### config.mk
export PLATFORM = asap7
export DESIGN_NAME = kbd_ps2_ctrl
export DESIGN_NICKNAME = d
export VERILOG_FILES = /design/src/rtl/kbd_ps2_ctrl.sv
export SDC_FILE = /design/constraint.sdc
export NUM_CORES = 1
export LEC_CHECK = 0
export ABC_AREA = 1
export ABC_CLOCK_PERIOD_IN_PS = 511
export BUFFER_PORTS_ARGS = -buffer_cell BUFx4_ASAP7_75t_R
export CORE_AREA = 1 1 17.2 17.4
export CORNER = WC
export CTS_CLUSTER_DIAMETER = 5
export DETAILED_ROUTE_END_ITERATION = 10
export DIE_AREA = 0 0 18.2 18.4
export MAX_ROUTING_LAYER = M5
export PLACE_DENSITY_LB_ADDON = 0.1
export SKIP_LAST_GASP = 1
export SLEW_MARGIN = 20
export SYNTH_ARGS = -nofsm -noshare
export SYNTH_HDL_FRONTEND = slang
export SYNTH_SLANG_ARGS = --single-unit
### constraint.sdc
# times in ps, capacitances in fF
create_clock -name i_clk -period 511 [get_ports i_clk]
set_input_delay 76.65 -clock i_clk [delete_from_list [all_inputs] [get_ports i_clk]]
set_output_delay 76.65 -clock i_clk [all_outputs]
set_load 1 [all_outputs]
### src/rtl/kbd_ps2_ctrl.sv
// PS/2 keyboard receiver with a scan-code FIFO behind a small memory-mapped
// register interface (DATA pops on read, STATUS carries count and sticky flags).
module kbd_ps2_ctrl #(
    parameter int FIFO_DEPTH     = 8,
    parameter int TIMEOUT_CYCLES = 50000
) (
    input  logic        i_clk,
    input  logic        i_rstn,
    input  logic        i_ps2_clk,
    input  logic        i_ps2_data,
    input  logic        i_sel,
    input  logic        i_re,
    input  logic        i_we,
    input  logic [3:0]  i_addr,
    input  logic [31:0] i_wdata,
    output logic [31:0] o_dout
);

    localparam int AW = (FIFO_DEPTH > 1) ? $clog2(FIFO_DEPTH) : 1;
    localparam int CW = (AW + 1 > 8) ? AW + 1 : 8;
    localparam int TW = $clog2(TIMEOUT_CYCLES + 1);

    typedef enum logic [1:0] {IDLE, DATA, PARITY, STOP} state_t;

    state_t          r_state;
    state_t          w_nextState;
    logic [1:0]      r_ps2ClkSync;
    logic [1:0]      r_ps2DataSync;
    logic            r_ps2ClkPrev;
    logic [2:0]      r_bitCnt;
    logic [7:0]      r_shift;
    logic            r_parityBit;
    logic [TW-1:0]   r_toCnt;
    logic [7:0]      r_mem [FIFO_DEPTH];
    logic [AW-1:0]   r_head;
    logic [AW-1:0]   r_tail;
    logic [CW-1:0]   r_count;
    logic            r_overflow;
    logic            r_parityErr;
    logic            r_frameErr;

    logic            w_fe;
    logic            w_data;
    logic            w_timeout;
    logic            w_pushReq;
    logic            w_setParity;
    logic            w_setFrame;
    logic            w_pop;
    logic            w_full;
    logic            w_pushOk;
    logic            w_overflowSet;
    logic            w_statusWr;

    assign w_fe   = r_ps2ClkPrev & ~r_ps2ClkSync[1];
    assign w_data = r_ps2DataSync[1];

    always_ff @(posedge i_clk) begin
        if (!i_rstn) begin
            r_state <= IDLE;
        end else begin
            r_state <= w_nextState;
        end
    end

    // A falling edge always beats the timeout, so a late edge is never lost.
    always_comb begin
        w_nextState = r_state;
        w_timeout   = 1'b0;
        w_pushReq   = 1'b0;
        w_setParity = 1'b0;
        w_setFrame  = 1'b0;
        if (r_state != IDLE && !w_fe && r_toCnt == TW'(TIMEOUT_CYCLES - 1)) begin
            w_timeout   = 1'b1;
            w_nextState = IDLE;
        end else if (w_fe) begin
            case (r_state)
                IDLE:    if (!w_data) w_nextState = DATA;
                DATA:    if (r_bitCnt == 3'd7) w_nextState = PARITY;
                PARITY:  w_nextState = STOP;
                STOP: begin
                    w_nextState = IDLE;
                    if (!w_data) begin
                        w_setFrame = 1'b1;
                    end else if (!(^{r_shift, r_parityBit})) begin
                        w_setParity = 1'b1;
                    end else begin
                        w_pushReq = 1'b1;
                    end
                end
                default: w_nextState = IDLE;
            endcase
        end
    end

    always_ff @(posedge i_clk) begin
        if (!i_rstn) begin
            r_ps2ClkSync  <= 2'b11;
            r_ps2DataSync <= 2'b11;
            r_ps2ClkPrev  <= 1'b1;
            r_bitCnt      <= '0;
            r_shift       <= '0;
            r_parityBit   <= 1'b0;
            r_toCnt       <= '0;
        end else begin
            r_ps2ClkSync  <= {r_ps2ClkSync[0], i_ps2_clk};
            r_ps2DataSync <= {r_ps2DataSync[0], i_ps2_data};
            r_ps2ClkPrev  <= r_ps2ClkSync[1];
            if (r_state == IDLE || w_fe || w_timeout) begin
                r_toCnt <= '0;
            end else begin
                r_toCnt <= r_toCnt + 1'b1;
            end
            if (w_fe) begin
                case (r_state)
                    IDLE:    r_bitCnt <= '0;
                    DATA: begin
                        r_shift  <= {w_data, r_shift[7:1]};
                        r_bitCnt <= r_bitCnt + 1'b1;
                    end
                    PARITY:  r_parityBit <= w_data;
                    default: ;
                endcase
            end
        end
    end

    assign w_pop         = i_sel & i_re & (i_addr[3:2] == 2'b00) & (r_count != '0);
    assign w_full        = (r_count == CW'(FIFO_DEPTH));
    assign w_pushOk      = w_pushReq & (~w_full | w_pop);
    assign w_overflowSet = w_pushReq & w_full & ~w_pop;
    assign w_statusWr    = i_sel & i_we & (i_addr[3:2] == 2'b01);

    always_ff @(posedge i_clk) begin
        if (w_pushOk) begin
            r_mem[r_tail] <= r_shift;
        end
    end

    // When full, push and pop share one slot; the popped byte was already read out.
    always_ff @(posedge i_clk) begin
        if (!i_rstn) begin
            r_head      <= '0;
            r_tail      <= '0;
            r_count     <= '0;
            r_overflow  <= 1'b0;
            r_parityErr <= 1'b0;
            r_frameErr  <= 1'b0;
        end else begin
            if (w_pushOk) r_tail <= r_tail + 1'b1;
            if (w_pop)    r_head <= r_head + 1'b1;
            case ({w_pushOk, w_pop})
                2'b10:   r_count <= r_count + 1'b1;
                2'b01:   r_count <= r_count - 1'b1;
                default: ;
            endcase
            if (w_overflowSet)                   r_overflow  <= 1'b1;
            else if (w_statusWr && i_wdata[0])   r_overflow  <= 1'b0;
            if (w_setParity)                     r_parityErr <= 1'b1;
            else if (w_statusWr && i_wdata[1])   r_parityErr <= 1'b0;
            if (w_setFrame)                      r_frameErr  <= 1'b1;
            else if (w_statusWr && i_wdata[2])   r_frameErr  <= 1'b0;
        end
    end

    always_comb begin
        o_dout = '0;
        if (i_sel) begin
            case (i_addr[3:2])
                2'b00: if (r_count != '0) o_dout = {23'b0, 1'b1, r_mem[r_head]};
                2'b01: o_dout = {16'b0, r_count[7:0], 5'b0, r_frameErr, r_parityErr, r_overflow};
                default: o_dout = '0;
            endcase
        end
    end

endmodule

### asap7_excerpts/config.mk
# Some lines of asap7/config.mk
# The design's config.mk overrides what is set with ?=.
export DONT_USE_CELLS          = *x1p*_ASAP7* *xp*_ASAP7*
export DONT_USE_CELLS          += SDF* ICG*
export IO_PLACER_H             ?= M4
export IO_PLACER_V             ?= M5
export MIN_ROUTING_LAYER       ?= M2
export MIN_CLK_ROUTING_LAYER   ?= M4
export MAX_ROUTING_LAYER       ?= M7
### asap7_excerpts/tech.lef
# Some lines of asap7/lef/asap7_tech_1x_201209.lef
LAYER M2
  TYPE ROUTING ;
  DIRECTION HORIZONTAL ;
  WIDTH 0.018 ;
  PITCH 0.045 0.036 ;
END M2
LAYER M3
  TYPE ROUTING ;
  DIRECTION VERTICAL ;
  PITCH 0.036 ;
  WIDTH 0.018 ;
END M3
LAYER M4
  TYPE ROUTING ;
  DIRECTION HORIZONTAL ;
  PITCH 0.048 ;
  WIDTH 0.024 ;
END M4
LAYER M5
  TYPE ROUTING ;
  DIRECTION VERTICAL ;
  PITCH 0.048 ;
  WIDTH 0.024 ;
END M5
LAYER M6
  TYPE ROUTING ;
  DIRECTION HORIZONTAL ;
  PITCH 0.064 ;
  WIDTH 0.032 ;
END M6
LAYER M7
  TYPE ROUTING ;
  DIRECTION VERTICAL ;
  PITCH 0.064 ;
  WIDTH 0.032 ;
  TYPE ROUTING ;
  DIRECTION VERTICAL ;
END M7
# Some lines of asap7/lef/asap7sc7p5t_28_R_1x_220121a.lef
SITE asap7sc7p5t
  CLASS CORE ;
  SIZE 0.054 BY 0.270 ;
END asap7sc7p5t
### asap7_excerpts/setRC.tcl
# Some lines of asap7/setRC.tcl
# kohm/um and fF/um, for estimates until the routed wires are extracted.
set_layer_rc -layer M2 -resistance 4.62311E-02 -capacitance 1.84542E-01
set_layer_rc -layer M3 -resistance 3.63251E-02 -capacitance 1.53955E-01
set_layer_rc -layer M4 -resistance 2.03083E-02 -capacitance 1.89434E-01
set_layer_rc -layer M5 -resistance 1.93005E-02 -capacitance 1.71593E-01
set_layer_rc -layer M6 -resistance 1.18619E-02 -capacitance 1.76146E-01
set_layer_rc -layer M7 -resistance 1.25311E-02 -capacitance 1.47030E-01
set_wire_rc -signal -resistance 3.23151E-02 -capacitance 1.73323E-01
set_wire_rc -clock -resistance 5.13971E-02 -capacitance 1.44549E-01
### asap7_excerpts/cells.lib
/* An excerpt, not the whole library; the values are those that the flow read. Cells: for some kinds
   of gate, the type with the most instances after synthesis of run 1. Some cells of the worst setup
   path after synthesis of run 1 are included. Some of that path's arcs have their delay table, with
   only the index points near the path's slews and loads. Where several tables fit an arc's edges,
   the slowest sets its delay; tables that set no delay on this path are left out. The other tables
   are samples, cut to their first index points. Units and nominal conditions, the same in each
   file, are given once. Everything else is left out. */
/* asap7/lib/NLDM/asap7sc7p5t_AO_RVT_SS_nldm_211120.lib.gz */
library (asap7sc7p5t_AO_RVT_SS_nldm_211120) {
  delay_model : table_lookup;
  capacitive_load_unit (1,ff);
  leakage_power_unit : "1pW";
  time_unit : "1ps";
  voltage_unit : "1V";
  input_threshold_pct_fall : 50;
  input_threshold_pct_rise : 50;
  nom_temperature : 100;
  nom_voltage : 0.63;
  output_threshold_pct_fall : 50;
  output_threshold_pct_rise : 50;
  slew_lower_threshold_pct_fall : 10;
  slew_lower_threshold_pct_rise : 10;
  slew_upper_threshold_pct_fall : 90;
  slew_upper_threshold_pct_rise : 90;
  operating_conditions (PVT_0P63V_100C) {
    process : 1;
    temperature : 100;
    voltage : 0.63;
  }
  lu_table_template (delay_template_7x7_x1) {
    variable_1 : input_net_transition;
    variable_2 : total_output_net_capacitance;
  }
  cell (AO21x1_ASAP7_75t_R) {
    area : 0.08748;
    leakage_power () {
      value : 1595.57;
    }
    pin (Y) {
      direction : output;
      function : "(A1 * A2) + (B)";
    }
    pin (A1) {
      direction : input;
      capacitance : 0.514506;
    }
    pin (A2) {
      direction : input;
      capacitance : 0.528252;
    }
    pin (B) {
      direction : input;
      capacitance : 0.529141;
    }
  }
  cell (AOI21x1_ASAP7_75t_R) {
    area : 0.11664;
    pin (Y) {
      direction : output;
      function : "(!A1 * !B) + (!A2 * !B)";
      timing () {
        related_pin : "A1";
        timing_sense : negative_unate;
        timing_type : combinational;
        cell_rise (delay_template_7x7_x1) {
          index_1 ("20, 40");
          index_2 ("5.76, 11.52");
          values ( \
            "50.7573, 87.3244", \
            "55.6323, 92.2663" \
          );
        }
      }
    }
    pin (A1) {
      direction : input;
      capacitance : 1.02945;
    }
    pin (A2) {
      direction : input;
      capacitance : 0.885352;
    }
    pin (B) {
      direction : input;
      capacitance : 1.06635;
    }
  }
}
/* asap7/lib/NLDM/asap7sc7p5t_INVBUF_RVT_SS_nldm_220122.lib.gz */
library (asap7sc7p5t_INVBUF_RVT_SS_nldm_211120) {
  cell (INVx1_ASAP7_75t_R) {
    area : 0.04374;
    leakage_power () {
      value : 707.158;
    }
    pin (Y) {
      direction : output;
      function : "!A";
    }
    pin (A) {
      direction : input;
      capacitance : 0.578766;
    }
  }
}
/* asap7/lib/NLDM/asap7sc7p5t_OA_RVT_SS_nldm_211120.lib.gz */
library (asap7sc7p5t_OA_RVT_SS_nldm_211120) {
  lu_table_template (delay_template_7x7_x1) {
    variable_1 : input_net_transition;
    variable_2 : total_output_net_capacitance;
  }
  cell (OA21x2_ASAP7_75t_R) {
    area : 0.10206;
    pin (Y) {
      direction : output;
      function : "(A1 * B) + (A2 * B)";
      timing () {
        related_pin : "A1";
        timing_sense : positive_unate;
        timing_type : combinational;
        cell_fall (delay_template_7x7_x1) {
          index_1 ("20, 40");
          index_2 ("1.44, 2.88");
          values ( \
            "39.8877, 45.1951", \
            "44.634, 49.9064" \
          );
        }
      }
    }
    pin (A1) {
      direction : input;
      capacitance : 0.513005;
    }
    pin (A2) {
      direction : input;
      capacitance : 0.542924;
    }
    pin (B) {
      direction : input;
      capacitance : 0.531608;
    }
  }
}
/* asap7/lib/NLDM/asap7sc7p5t_SEQ_RVT_SS_nldm_220123.lib */
library (asap7sc7p5t_SEQ_RVT_SS_nldm_220123) {
  power_lut_template (passive_power_template_7x1) {
    variable_1 : input_transition_time;
  }
  cell (DFFHQNx1_ASAP7_75t_R) {
    area : 0.2916;
    leakage_power () {
      value : 3148.24;
    }
    pin (QN) {
      direction : output;
      function : "IQN";
    }
    pin (CLK) {
      direction : input;
      capacitance : 0.446638;
      internal_power () {
        when : "(!D * !QN)";
        fall_power (passive_power_template_7x1) {
          index_1 ("5, 10");
          values ( \
            "0.451302, 0.449199" \
          );
        }
      }
    }
    pin (D) {
      direction : input;
      capacitance : 0.524726;
    }
    ff (IQN,IQNN) {
      clocked_on : "CLK";
      next_state : "!D";
    }
  }
}
/* asap7/lib/NLDM/asap7sc7p5t_SIMPLE_RVT_SS_nldm_211120.lib.gz */
library (asap7sc7p5t_SIMPLE_RVT_SS_nldm_211120) {
  lu_table_template (delay_template_7x7_x1) {
    variable_1 : input_net_transition;
    variable_2 : total_output_net_capacitance;
  }
  cell (NOR2x2_ASAP7_75t_R) {
    area : 0.1458;
    pin (Y) {
      direction : output;
      function : "(!A * !B)";
      timing () {
        related_pin : "B";
        timing_sense : negative_unate;
        timing_type : combinational;
        cell_fall (delay_template_7x7_x1) {
          index_1 ("80, 160");
          index_2 ("2.88, 5.76, 11.52, 23.04");
          values ( \
            "35.3628, 46.5631, 63.4651, 91.5749", \
            "48.7032, 64.3616, 87.7314, 122.444" \
          );
        }
      }
    }
    pin (A) {
      direction : input;
      capacitance : 1.81013;
    }
    pin (B) {
      direction : input;
      capacitance : 1.92722;
    }
  }
  cell (XOR2x2_ASAP7_75t_R) {
    area : 0.16038;
    pin (Y) {
      direction : output;
      function : "(A * !B) + (!A * B)";
      timing () {
        related_pin : "B";
        timing_sense : negative_unate;
        timing_type : combinational;
        when : "A";
        cell_rise (delay_template_7x7_x1) {
          index_1 ("40, 80");
          index_2 ("1.44, 2.88");
          values ( \
            "59.9333, 65.8999", \
            "69.838, 75.7896" \
          );
        }
      }
    }
    pin (A) {
      direction : input;
      capacitance : 0.847255;
    }
    pin (B) {
      direction : input;
      capacitance : 0.901156;
    }
  }
}
=== Word level (Yosys, flattened, before mapping) ===
Memories as Yosys holds them, arrays and structs flattened. A register that Yosys moved wholly into a read port is not among the register bits.
Cells that the tools add are included.

* Bits in read-only memories: 0
* Latch bits: 0
* Word-level logic and storage cells: 103
* Memories: 1
* Flip-flop bits (word level): 52
* Output and inout bits: 32
* Bits in writable memories: 64
* Input port bits: 43

{| class="wikitable"
|+ Memory list
! memory !! words !! bits a word !! read ports !! clocked after memory_dff !! write ports !! line !! text
|-
| r_mem || 8 || 8 || 1 || 1 || 1 || 34 || <nowiki>logic [7:0] r_mem [FIFO_DEPTH];</nowiki>
|}

* Reductions and logical operators: 24
* Div/mod/pow operators: 0
* Multipliers: 0
* Add/sub/neg operators: 6
* Magnitude comparators: 0
* Shift operators: 0
* Mux-type cells: 33
* Bitwise gates (word level): 14
* Eq/ne operators: 11

{| class="wikitable"
|+ Operators by type and width
! kind !! count
|-
| $pmux W32 S2 || 1
|-
| $mux W32 || 1
|-
| $mux W1 || 23
|-
| $add A16 B1 Y16 const B || 1
|-
| $eq A16 B16 Y1 const B || 1
|-
| $pmux W8 S2 || 1
|-
| $reduce_bool A2 Y1 || 6
|-
| $add A3 B1 Y3 const B || 3
|-
| $and A1 B1 Y1 || 9
|-
| $mux W9 || 1
|-
| $reduce_xor A9 Y1 || 1
|-
| $add A8 B1 Y8 const B || 1
|-
| $eq A8 B4 Y1 const B || 1
|-
| $pmux W2 S4 || 1
|-
| $reduce_bool A8 Y1 || 1
|-
| $sub A8 B1 Y8 const B || 1
|-
| $eq A2 B1 Y1 const B || 3
|-
| $eq A2 B2 Y1 const B || 3
|-
| $mux W3 || 2
|-
| $pmux W3 S2 || 1
|-
| $reduce_and A2 Y1 || 3
|-
| $logic_and A1 B1 Y1 || 5
|-
| $logic_not A2 Y1 || 2
|-
| $mux W2 || 2
|-
| other kinds (8) || 14
|}

=== Depth between registers and ports, before layout ===
Gate-level depths: netlist of run 1.

* Depth in word-level cells: 9
* Gate-level depth with buffers: 16
* Gate-level depth less buffers: 14

=== Least setup slack after synthesis of run 1 ===
Ideal clock, no wire load.

* Kind: reg-to-reg
* From: reg r_shift[4]
* To: reg r_count[4]
* Buffers on the path: 0
* Clock period less this slack: 584.7 ps
* Slack: -73.7 ps
* Arrival: 575.5 ps
* Cell stages (with the launch flop): 13
* Setup time: 9.2 ps
* Required time: 501.8 ps
* Cell sequence: DFFHQNx1 > XOR2x2 > XNOR2x2 > INVx1 > OAI21x1 > AOI21x1 > NOR2x2 > FAx1 > INVx1 > NAND2x2 > OAI22x1 > XOR2x1 > OA21x2

* Longest elaborated chain between the ends: 9
* Elaborated cells on any way between the ends: 11
* Classes of those cells: 2 x eq/ne; 6 x mux; 1 x bitwise; 2 x reduce/logical

{| class="wikitable"
|+ RTL lines
! item !! line !! text
|-
| start: declaration || 31 || <nowiki>logic [7:0] r_shift;</nowiki>
|-
| start signal: assignment || 117 || <nowiki>r_shift <= {w_data, r_shift[7:1]};</nowiki>
|-
| $reduce_xor A9 Y1 (*) || 84 || <nowiki>end else if (!(^{r_shift, r_parityBit})) begin</nowiki>
|-
| $mux W1 (*) || 84 ||
|-
| $mux W1 (*) || 82 || <nowiki>if (!w_data) begin</nowiki>
|-
| $mux W1 (*) || 76 || <nowiki>case (r_state)</nowiki>
|-
| $mux W1 (*) || 75 || <nowiki>end else if (w_fe) begin</nowiki>
|-
| $mux W1 (*) || 72 || <nowiki>if (r_state != IDLE && !w_fe && r_toCnt == TW'(TIMEOUT_CYCLES - 1)) begin</nowiki>
|-
| $and A1 B1 Y1 (*) || 129 || <nowiki>assign w_pushOk = w_pushReq & (~w_full | w_pop);</nowiki>
|-
| $eq A2 B1 Y1 or $eq A2 B2 Y1 (tied branches) || 151 || <nowiki>case ({w_pushOk, w_pop})</nowiki>
|-
| $pmux W8 S2 or $reduce_bool A2 Y1 (tied branches) || - ||
|-
| end signal: assignment || 152 || <nowiki>2'b10: r_count <= r_count + 1'b1;</nowiki>
|-
| end signal: assignment || 153 || <nowiki>2'b01: r_count <= r_count - 1'b1;</nowiki>
|-
| end: declaration || 37 || <nowiki>logic [CW-1:0] r_count;</nowiki>
|}

Every way passes the cells marked *; elsewhere a longest branch is shown, timed or not.
A chain may end at the register's enable or synchronous reset.

=== Worst setup path after layout of run 1 ===
* From: reg r_count[3]
* To: out o_dout[0]

* Longest elaborated chain between the ends: 4

{| class="wikitable"
|+ RTL lines
! item !! line !! text
|-
| $reduce_bool A8 Y1 || 169 || <nowiki>2'b00: if (r_count != '0) o_dout = {23'b0, 1'b1, r_mem[r_head]};</nowiki>
|-
| $mux W9 || 169 ||
|-
| $pmux W32 S2 || 168 || <nowiki>case (i_addr[3:2])</nowiki>
|-
| $mux W32 || 167 || <nowiki>if (i_sel) begin</nowiki>
|-
| end: declaration || 16 || <nowiki>output logic [31:0] o_dout</nowiki>
|}

Every way passes these cells.

=== The excerpt's cells in the synthesized netlist of run 1 ===
{| class="wikitable"
|+ Cells by type
! library cell !! count !! total area (um2)
|-
| AO21x1 || 133 || 11.635
|-
| DFFHQNx1 || 119 || 34.700
|-
| INVx1 || 73 || 3.193
|-
| OA21x2 || 58 || 5.919
|-
| AOI21x1 || 25 || 2.916
|-
| XOR2x2 || 11 || 1.764
|-
| NOR2x2 || 5 || 0.729
|-
| types not in the excerpt (30) || 291 || 28.912
|-
| all cells || 715 || 89.769
|}

=== Slew, load and delay along the worst setup path after synthesis of run 1 ===
Ideal clock, no wire load.

* Kind: reg-to-reg
* Clock arrival at the launching flip-flop: 0.0 ps

{| class="wikitable"
|+ Arc by arc
! library cell !! pins !! transitions !! slew at the input (ps) !! load (fF) !! arc delay (ps)
|-
| DFFHQNx1 || CLK to QN || rise to fall || 0.0 || 2.41 || 84.3
|-
| XOR2x2 || B to Y || fall to rise || 50.1 || 0.90 || 60.2
|-
| XNOR2x2 || A to Y || rise to fall || 17.0 || 2.77 || 60.1
|-
| INVx1 || A to Y || fall to rise || 25.6 || 2.33 || 27.8
|-
| OAI21x1 || B to Y || rise to fall || 39.1 || 1.03 || 22.9
|-
| AOI21x1 || A1 to Y || fall to rise || 24.2 || 6.19 || 54.5
|-
| NOR2x2 || B to Y || rise to fall || 97.3 || 8.40 || 58.8
|-
| FAx1 || CI to CON || fall to rise || 63.4 || 0.58 || 42.5
|-
| INVx1 || A to Y || rise to fall || 62.0 || 2.62 || 36.8
|-
| NAND2x2 || A to Y || fall to rise || 40.0 || 1.86 || 28.5
|-
| OAI22x1 || B1 to Y || rise to fall || 30.0 || 1.39 || 22.7
|-
| XOR2x1 || A to Y || fall to fall || 29.4 || 0.51 || 39.8
|-
| OA21x2 || A1 to Y || fall to fall || 20.6 || 0.52 || 36.6
|}

* Arrival: 575.5 ps
* Required time: 501.8 ps
* Slack: -73.7 ps

==> results of run 1 <==
-- what timing repair did --
action	CTS	global route
resized for setup	49	21
setup buffers	20	15
cloned	6	0
endpoints found under the setup margin	83	84
hold endpoints to repair	2	3
hold buffers	2	3
pin swaps	35	36
-- kinds of logic (layout without fill, tap and decap cells) --
kind of cell / count (synthesis) / in the layout / share of synthesized area (%)
AOI/OAI and AO/OA: 237 / 237 / 25.7
and+or+nand+nor: 206 / 208 / 22.1
buffers and inverters: 134 / 266 / 10.2
DFF: 119 / 119 / 38.7
xor gates and xnor gates: 17 / 17 / 3.10
adders and majority gates: 1 / 1 / 0.227
other: 1 / 16 / 0.0487
-- state kept, by name, summed over array words and instances, names as in the netlist, 3 cells and up, named ones only --
register,count
r_head,3
r_shift,8
r_toCnt,16
r_mem,64
r_bitCnt,3
r_count,8
r_tail,3
-- cell usage after synthesis --
cell type and instances:
AND3x1 23, INVx5 1, NAND2x2 10, BUFx6f 4, DFFHQNx1 119, BUFx12f 6, NOR3x1 6, FAx1 1
AO21x1 133, AND4x1 1, OR4x1 5, OAI22x1 4, AOI211x1 1, AOI21x1 25, OA21x2 58, XOR2x2 11
BUFx2 39, NAND2x1 58, INVx1 73, NOR2x2 5, OR5x1 2, XNOR2x2 2, NOR2x1 62, TIELOx1 1
AO21x2 2, OAI21x1 8, XOR2x1 4, INVx4 2, OA211x2 5, AO32x1 1, INVx2 4, OR3x1 9
AND2x4 1, NAND3x1 4, BUFx3 5, AND2x2 17, OR2x2 3
-- how the worst min path moves through the flow --
stage	startpoint	endpoint	slack, ps	depth (start not counted)
after floorplan	r_ps2DataSync[0]	r_ps2DataSync[1]	64	1
after global placement	r_ps2DataSync[0]	r_ps2DataSync[1]	65	1
after detailed placement	r_ps2DataSync[0]	r_ps2DataSync[1]	66	1
after CTS	i_wdata[1]	r_parityErr	0.2	3
after global routing	i_rstn	r_ps2ClkPrev	14	2
final	i_rstn	r_ps2ClkPrev	14	2
-- stage by stage --
step	instance area, sq um	util [%]	power [uW]
CTS	111	42.3	521
floorplan	91.9	-	233
detailed placement	99.3	37.9	234
finish	113	43.2	518
global route	113	43.2	528
global placement	99.3	37.9	234
-- layout make-up --
cell class / count / area share [%]
Tie cell: 16 / 0.619
Sequential cell: 119 / 30.7
Tap cell: 120 / 3.10
Clock buffer: 26 / 5.03
Timing Repair Buffer: 154 / 13.1
Clock inverter: 6 / 0.968
Inverter: 80 / 3.37
Multi-Input combinational cell: 463 / 43.1
-- power breakdown --
group / switching [uW] / internal, uW / total (uW)
registers: 0.223 / 218 / 218
logic: 4.75 / 3.80 / 9.87
clock network: 99.7 / 190 / 290
-- layer usage --
metal | vias to the layer above | wire length [microns] | track usage (%)
M1 | 2577 | - | -
M2 | 3367 | 774 | 15.4
M3 | 171 | 945 | 14.4
M4 | 34 | 77 | 1.86
M5 | 0 | 29 | 1.51
M6 | 0 | 0 | -
M7 | - | 0 | -
-- worst reg2reg max path, stage delays in order, from the launching register on --
cell and delay, ps:
DFFHQNx1 80, BUFx6f 40, XOR2x1 46, NAND2x2 24, NAND3x1 23, NAND3x1 32
AOI21x1 31, BUFx6f 35, BUFx6f 26, BUFx6f 26, NOR3x2 20, NOR2x2 25
NAND3x1 30, NAND2x1 21, XOR2x2 50, OA21x2 30
==> flow_metrics.env, run 1 <==
export IMPL_status="finished, violations left"
export IMPL_violations="setup timing"
export IMPL_path_max_fanout=2
export IMPL_portBuffers=27
export IMPL_grt_pass1_vias=5998
export IMPL_max_freq_ghz=1.65
export IMPL_crit_path_start_kind="register"
export IMPL_worstSetupPathType="register to output pin"
export IMPL_holdWs_ps=14.3
export IMPL_numCtsBuffers=17
export IMPL_die_width_microns=18.2
export IMPL_wirelength_mm=1.83
export IMPL_pre_cts_slack_ps=-49.8
export IMPL_min_period_ps=607
export IMPL_dieArea_sq_um=335
export IMPL_viasPerCell=6.25
export IMPL_ys_warn_count=1
export IMPL_place_hpwl_mm=1.24
export IMPL_drv_slew=0
export IMPL_layout_commonest_cell="AO21x1"
export IMPL_drcViolationCount=0
export IMPL_max_slew_margin_pct=38.3
export IMPL_clock_skew_ps=9.01
export IMPL_layout_nets=895
export IMPL_grt_pass1_wl_mm=2.93
export IMPL_ir_worst_vdd_mv=2.38
export IMPL_slowest_stage="DFFHQNx1"
export IMPL_powerDensity_mw_per_mm2=4580
export IMPL_fin_ws_ps=-95.6
export IMPL_core_sq_um=262
export IMPL_synth_seq_cells=119
export IMPL_area_growth_pct=25.9
export IMPL_critPathCaptureType="output pin"
export IMPL_die_h_microns=18.4
export IMPL_cts_num_sinks=119
export IMPL_max_stage_delay_ps=86
export IMPL_r2r_end="r_count[5]"
export IMPL_netlist_area_leader_share_pct=38.7
export IMPL_crit_required_ps=434
export IMPL_hold_violations=0
export IMPL_path_cells="AND2x4, INVx3, NOR2x1, AND2x2, BUFx3, OR3x1, BUFx2, AO21x1, OAI22x1, BUFx4f"
export IMPL_clk_pin_slew_ps=23
export IMPL_crit_start="r_count[3]"
export IMPL_drtPass1Iterations=3
export IMPL_final_seq_area_sq_um=34.7
export IMPL_hold_path_class="primary input to register"
export IMPL_cts_tree="built"
export IMPL_critPathArrivalTime_ps=530
export IMPL_n_fill_cell=1326
export IMPL_clk_latency_ps=123
export IMPL_clk_path_buf_depth=2
export IMPL_multi_input_area_sq_um=48.7
export IMPL_cts_root_buffer="BUFx4"
export IMPL_synth_avg_cell_area_sq_um=0.126
export IMPL_grt_max_degree=33
export IMPL_tightestPinTransition_ps=197
export IMPL_layout_cells_non_filler=984
export IMPL_antenna_cells=0
export IMPL_setup_viol=81
export IMPL_pin_count=75
export IMPL_path_depth=10
export IMPL_static_leakage_power_uw=1.81
export IMPL_ant_nets=0
export IMPL_yosys_cell_types_count=37
export IMPL_setup_tns_ps=-2861
export IMPL_r2r_start="r_shift[1]"
export IMPL_place_congestion=0.580
export IMPL_synth_area_leaders="DFFHQNx1, AO21x1, OA21x2"
export IMPL_cp_endpoint="o_dout[0]"
export IMPL_post_place_cells=909
export IMPL_syn_area_sq_um=89.8
export IMPL_fin_crit_sh_pct=119
export IMPL_wire_per_inst_microns=1.86
export IMPL_worstRegToRegCells=15
export IMPL_grt_ovfl_total=0
export IMPL_yosysTopAreaCell="DFFHQNx1"
export IMPL_synth_seq_area_share_pct=38.7
export IMPL_path_delay_family="simple AND/OR/NAND/NOR gates"
export IMPL_r2r_slack_ps=-48
export IMPL_crit_buf_inv=4
export IMPL_final_cell_mix="AO21x1, DFFHQNx1, BUFx2, INVx1, OA21x2"
export IMPL_drive_above_1_share_pct=40.6
export IMPL_grt_use_total_pct=8.91
export IMPL_syn_inst=715
export IMPL_max_cap_viol_count=0
export IMPL_start_util_pct=34.3
export IMPL_rsz0062_at_grt="yes"
export IMPL_rows=60
export IMPL_first_iter_violations=51
export IMPL_route_vias_total=6149
export IMPL_cts_max_level=4
Note: power is estimated with default switching activity, not from simulation.
==> run 2, diff against run 1 <==
ABC_AREA = 0   (was 1)
CORE_AREA = 1 1 16.9 17.1   (was 1 1 17.2 17.4)
DIE_AREA = 0 0 17.9 18.1   (was 0 0 18.2 18.4)
REMOVE_ABC_BUFFERS = 1   (was unset)
SKIP_LAST_GASP = unset   (was 1)
==> run 2 against run 1 <==
Effect of this change: the flow still finishes with violations (setup timing); critical endpoint is now r_count[6]; largest cell class unchanged; sequential share of layout area increased by 2.4 points; worst hold slack got worse by 7.5 ps; utilization decreased by 1.6 points; routed wire length increased by 1.9%.
==> flow_metrics.env, run 2 <==
export IMPL_max_freq_ghz=1.67
export IMPL_clockPowerShare_pct=54.7
export IMPL_yosys_cell_types_count=32
export IMPL_grt_pass1_wl_mm=2.79
export IMPL_clk_pin_slew_ps=21
export IMPL_crit_path_start_kind="register"
export IMPL_syn_inst=703
export IMPL_critPathCaptureType="register"
export IMPL_drv_slew=0
export IMPL_final_util_pct=41.6
export IMPL_grt_pass1_vias=5751
export IMPL_ys_flop_type="DFFHQNx1"
export IMPL_place_congestion=0.565
export IMPL_critPathArrivalTime_ps=701
export IMPL_setup_viol=84
export IMPL_ant_nets=0
export IMPL_tightestPinTransition_ps=188
export IMPL_synth_seq_area_share_pct=39.9
export IMPL_clk_latency_ps=124
export IMPL_largest_reg_flops=64
export IMPL_rsz0062_at_grt="yes"
export IMPL_cts_root_buffer="BUFx4"
export IMPL_syn_area_sq_um=86.9
export IMPL_hold_path_class="primary input to register"
export IMPL_area_growth_pct=20.6
export IMPL_place_hpwl_mm=1.23
export IMPL_grt_use_total_pct=8.94
export IMPL_clock_skew_ps=8.74
export IMPL_min_path_cells=3
export IMPL_fin_crit_sh_pct=117
export IMPL_yosysTopAreaCell="DFFHQNx1"
export IMPL_cts_tree="built"
export IMPL_route_vias_total=5980
export IMPL_worstRegToRegCells=12
export IMPL_seq_power_share_pct=43.5
export IMPL_netSwitchingFraction_pct=18.9
export IMPL_r2r_slack_ps=-89
export IMPL_synth_seq_cells=119
export IMPL_powerDensity_mw_per_mm2=4790
export IMPL_r2r_end="r_count[6]"
export IMPL_die_h_microns=18.1
export IMPL_top_register="r_mem"
export IMPL_grt_max_degree=36
export IMPL_first_iter_violations=160
export IMPL_start_util_pct=34.5
export IMPL_pin_count=75
export IMPL_fin_ws_ps=-89.2
export IMPL_min_delay_start="i_rstn"
export IMPL_worstSetupPathType="register to register"
export IMPL_synth_avg_cell_area_sq_um=0.124
export IMPL_setup_tns_ps=-3496
export IMPL_static_leakage_power_uw=1.70
export IMPL_crit_required_ps=611
export IMPL_p_sw_uw=94.9
export IMPL_r2r_start="r_shift[4]"
export IMPL_portBuffers=27
export IMPL_ys_top_cells_by_count="DFFHQNx1, NAND2x1, INVx1"
export IMPL_status="finished, violations left"
export IMPL_cts_num_sinks=119
export IMPL_synthArstFlopShare_pct=0
export IMPL_rows=59
export IMPL_ys_warn_count=1
export IMPL_max_cap_viol_count=0
export IMPL_grt_ovfl_total=0
export IMPL_drtPass1Iterations=4
export IMPL_layout_nets=826
export IMPL_core_sq_um=252
export IMPL_wire_per_inst_microns=2.04
export IMPL_min_period_ps=600
export IMPL_layout_commonest_cell="DFFHQNx1"
export IMPL_die_width_microns=17.9
export IMPL_antenna_cells=0
export IMPL_hold_violations=0
export IMPL_ir_worst_vdd_mv=2.04
export IMPL_yosysMostFrequentCell="DFFHQNx1"
export IMPL_netlist_area_leader_share_pct=39.9
export IMPL_drcViolationCount=0
export IMPL_numCtsBuffers=17
export IMPL_synth_area_leaders="DFFHQNx1, NAND2x1, OA21x2"
export IMPL_reg_top3="r_mem: 64 flops, r_toCnt: 16 flops"
export IMPL_final_cell_mix="DFFHQNx1, NAND2x1, INVx1, BUFx2, OA21x2"
export IMPL_viasPerCell=6.56
export IMPL_max_slew_margin_pct=41.3
export IMPL_drive_above_1_share_pct=42.9
export IMPL_wirelength_mm=1.86
export IMPL_violations="setup timing"
export IMPL_p_int_uw=406
export IMPL_clk_path_buf_depth=2
export IMPL_path_max_fanout=2
export IMPL_hold_end="r_state[1]"
export IMPL_combPwrFrac_pct=1.8
export IMPL_dieArea_sq_um=324
export IMPL_cts_max_level=4
==> run 2: cell count changes after synthesis, moves of 35 or more <==
cell and delta:
AO21x1 -103, NOR2x1 -49, NAND2x1 +46, OA211x2 +39, BUFx2 +35
==> run 2: stage by stage <==
step | cell area, sq um | cells | total power [uW] | setup WS [ps] | hold WS [ps]
4_1_cts | 103 | 901 | 506 | -91.7 | 5.23
6_report | 105 | 912 | 502 | -89.2 | 6.82
2_1_floorplan | 81.4 | 636 | 230 | -190 | 63.6
3_3_place_gp | 94.0 | 855 | 234 | -99.2 | 64.8
3_5_place_dp | 94.0 | 855 | 234 | -104 | 65.5
5_1_grt | 105 | 912 | 514 | -102 | 0.703
==> run 2: layout make-up <==
class,count,area [sq um]
timing repair buffer,126,12.9
clock buffer,29,5.82
sequential,119,34.7
multi-input combinational,427,43.7
inverter,75,3.34
clock inverter,2,0.146
tap,118,3.44
fill,1270,147
tie,16,0.700
==> run 2: worst max-delay path by stage <==
stage	start	to	slack [ps]
5_1_grt	r_shift[4]	r_count[6]	-102
3_3_place_gp	r_shift[3]	r_count[6]	-99
6_report	r_shift[4]	r_count[6]	-89
4_1_cts	r_shift[3]	r_count[6]	-92
3_5_place_dp	r_shift[3]	r_count[6]	-104
2_1_floorplan	r_shift[3]	r_count[6]	-190
==> run 2: timing repair <==
| action | CTS | global route |
|---|---|---|
| hold buffers | 2 | 0 |
| pin swaps | 48 | 28 |
| endpoints found under the hold margin | 2 | 0 |
| cloned | 4 | 4 |
| gates resized for setup | 47 | 32 |
| setup buffers | 10 | 8 |
| setup endpoints to repair | 84 | 85 |
==> run 2: cell families after synthesis <==
| group | after synthesis | share of synthesized area [%] |
|---|---|---|
| and+or+nand+nor | 245 | 25.4 |
| AOI/OAI and AO/OA | 160 | 19.8 |
| buffers and inverters | 157 | 10.9 |
| DFF | 119 | 39.9 |
| xor gates and xnor gates | 20 | 3.74 |
| adders and majority gates | 1 | 0.235 |
| other | 1 | 0.0503 |
==> run 2: power groups by stage <==
| stage | Sequential (uW) | Clock (uW) | Combinational [uW] |
|---|---|---|---|
| floorplan | 226 | 0 | 3.82 |
| finish | 218 | 275 | 9.17 |
| global placement | 226 | 0 | 8.38 |
| global route | 218 | 287 | 9.71 |
| CTS | 218 | 278 | 9.11 |
| detailed placement | 226 | 0 | 8.46 |
==> run 2: worst max-delay path, cell delays in order, from the launching register on <==
cell and delay, ps:
DFFHQNx1 86, XNOR2x2 53, XNOR2x1 36, XNOR2x1 39, XNOR2x1 40, OAI21x1 23, INVx2 19, FAx1 33
OR3x1 55, OR5x1 73, OA31x2 45, XOR2x2 48, AND2x2 27
==> run 2: per-layer routing <==
layer / up-vias / GRT usage (%) / wire length (microns)
M7: - / - / 0
M4: 63 / 2.05 / 78
M1: 2432 / - / -
M3: 186 / 13.9 / 930
M5: 0 / 2.86 / 83
M6: 0 / - / 0
M2: 3299 / 14.8 / 767
==> run 3, diff against run 2 <==
ABC_AREA = 1   (was 0)
BUFFER_PORTS_ARGS = unset   (was -buffer_cell BUFx4_ASAP7_75t_R)
CORE_AREA = 1 1 17.2 17.4   (was 1 1 16.9 17.1)
DIE_AREA = 0 0 18.2 18.4   (was 0 0 17.9 18.1)
DONT_BUFFER_PORTS = 1   (was unset)
==> run 3 against run 2 <==
Effect of this change: the run still ends with setup timing unresolved; critical path type is now register to output pin; die area up 3.4%; global-route usage down 0.27 points; flip-flop and latch count unchanged; utilization down 1.2 points; sequential power about the same; fmax up 6.8%; non-clock buffer count down 12; register-to-register slack better by 42 ps.
==> flow_metrics.env, run 3 (same netlist as run 1, synthesis figures left out) <==
export IMPL_status="finished, violations left"
export IMPL_violations="setup timing"
export IMPL_final_util_pct=40.4
export IMPL_clk_latency_ps=124
export IMPL_clock_skew_ps=8.61
export IMPL_p_int_uw=381
export IMPL_clk_pin_slew_ps=23
export IMPL_dieArea_sq_um=335
export IMPL_pin_count=75
export IMPL_antenna_cells=0
export IMPL_ir_worst_vdd_mv=2.01
export IMPL_final_cell_mix="AO21x1, DFFHQNx1, BUFx2, INVx1, OA21x2"
export IMPL_area_growth_pct=17.8
export IMPL_path_cells="AND2x4, INVx3, NOR2x1, AND2x2, BUFx3, OR3x1, BUFx3, AO21x1, OAI22x1"
export IMPL_top_register="r_mem"
export IMPL_drv_slew=0
export IMPL_rsz0062_at_grt="yes"
export IMPL_wire_per_inst_microns=1.90
export IMPL_rows=60
export IMPL_crit_path_start_kind="register"
export IMPL_grt_max_degree=33
export IMPL_core_sq_um=262
export IMPL_max_stage_delay_ps=84
export IMPL_seq_power_share_pct=44.8
export IMPL_grt_pass1_vias=5923
export IMPL_route_vias_total=6035
export IMPL_holdWs_ps=13.7
export IMPL_netSwitchingFraction_pct=21.4
export IMPL_cts_max_level=4
export IMPL_hold_violations=0
export IMPL_grt_use_total_pct=8.67
export IMPL_place_hpwl_mm=1.23
export IMPL_total_power_uw=487
export IMPL_drtPass1Iterations=4
export IMPL_worstRegToRegCells=15
export IMPL_min_period_ps=562
export IMPL_critPathArrivalTime_ps=485
export IMPL_path_max_fanout=2
export IMPL_combPwrFrac_pct=1.6
export IMPL_layout_commonest_cell="AO21x1"
export IMPL_pre_cts_slack_ps=-43.1
export IMPL_layout_cells_non_filler=944
export IMPL_worstSetupPathType="register to output pin"
export IMPL_layout_nets=855
export IMPL_powerDensity_mw_per_mm2=4610
export IMPL_max_cap_viol_count=0
export IMPL_p_sw_uw=104
export IMPL_drive_above_1_share_pct=34.2
export IMPL_clockPowerShare_pct=53.6
export IMPL_crit_top_cell="BUFx3"
export IMPL_reg_top3="r_mem: 64 flops, r_toCnt: 16 flops"
export IMPL_cts_root_buffer="BUFx4"
export IMPL_slowest_stage="DFFHQNx1"
export IMPL_r2r_end="r_mem[6][6]"
export IMPL_r2r_slack_ps=-47
export IMPL_cts_tree="built"
export IMPL_static_leakage_power_uw=1.61
export IMPL_grt_pass1_wl_mm=2.86
export IMPL_drcViolationCount=0
export IMPL_wirelength_mm=1.80
export IMPL_ant_nets=0
export IMPL_die_width_microns=18.2
export IMPL_setup_viol=81
export IMPL_fin_crit_sh_pct=110
export IMPL_max_slew_margin_pct=36.7
export IMPL_fin_ws_ps=-50.8
export IMPL_first_iter_violations=82
export IMPL_place_congestion=0.609
export IMPL_post_place_cells=877
export IMPL_numCtsBuffers=17
export IMPL_grt_ovfl_total=0
export IMPL_cts_num_sinks=119
export IMPL_hold_path_class="primary input to register"
export IMPL_r2r_start="r_count[3]"
export IMPL_clk_path_buf_depth=2
export IMPL_viasPerCell=6.39
export IMPL_die_h_microns=18.4
export IMPL_largest_reg_flops=64
export IMPL_start_util_pct=34.3
export IMPL_crit_required_ps=434
export IMPL_min_path_cells=2
export IMPL_critPathCaptureType="output pin"
export IMPL_max_freq_ghz=1.78
export IMPL_tightestPinTransition_ps=203
export IMPL_hold_end="r_count[7]"
export IMPL_portBuffers=0
export IMPL_min_delay_start="i_rstn"
==> run 3: timing repair <==
item | CTS | global route
setup buffers | 12 | 8
cloned | 3 | 1
pin swaps | 28 | 39
gates resized for setup | 19 | 28
hold endpoints to repair | 34 | 0
hold buffers | 11 | 0
endpoints found under the setup margin | 82 | 85
==> run 3: per-layer routing <==
metal	GRT usage, %	routed length [microns]	vias to the layer above
M6	-	0	0
M3	13.8	931	158
M4	2.05	73	45
M2	15.1	756	3335
M5	1.35	34	0
M1	-	-	2497
M7	-	0	-
==> run 3: power groups by stage <==
stage / sequential (uW) / combinational [uW] / clock [uW]
3_3_place_gp: 225 / 5.67 / 0
3_5_place_dp: 225 / 5.71 / 0
2_1_floorplan: 225 / 4.37 / 0
4_1_cts: 218 / 7.51 / 265
6_report: 218 / 7.62 / 261
5_1_grt: 218 / 8.14 / 272
==> run 3: metrics by stage <==
step           cell area (sq um)  TNS [ps]
5_1_grt                      106     -4465
4_1_cts                      104     -2486
3_5_place_dp                95.4     -1622
2_1_floorplan               85.0     -6417
3_3_place_gp                95.4     -1534
6_report                     106     -2638
==> run 3: layout make-up <==
type,instances,area [sq um]
tie cells,16,0.700
well taps,120,3.50
flip-flops and latches,119,34.7
clock buffers,22,4.72
multi-input cells,463,46.9
clock inverters,10,1.15
fillers,1290,156
repair buffers,114,10.1
inverters,80,3.85
==> run 3: worst max path at each step <==
stage / from / endpoint / slack, ps / cells past startpoint
after floorplan: r_shift[1] / r_mem[2][0] / -116 / 12
after global placement: r_shift[4] / r_count[7] / -44 / 13
after detailed placement: r_shift[4] / r_count[7] / -43 / 13
after CTS: r_count[2] / o_dout[4] / -61 / 9
after global routing: r_count[2] / o_dout[5] / -77 / 9
final: r_count[2] / o_dout[0] / -51 / 9
==> run 3: worst max-delay path, delay by kind of cell (launching register included) <==
family | cells | cell delay (ps)
and+or+nand+nor | 4 | 138
buffers and inverters | 3 | 73
AOI/OAI and AO/OA | 2 | 66
DFF | 1 | 84
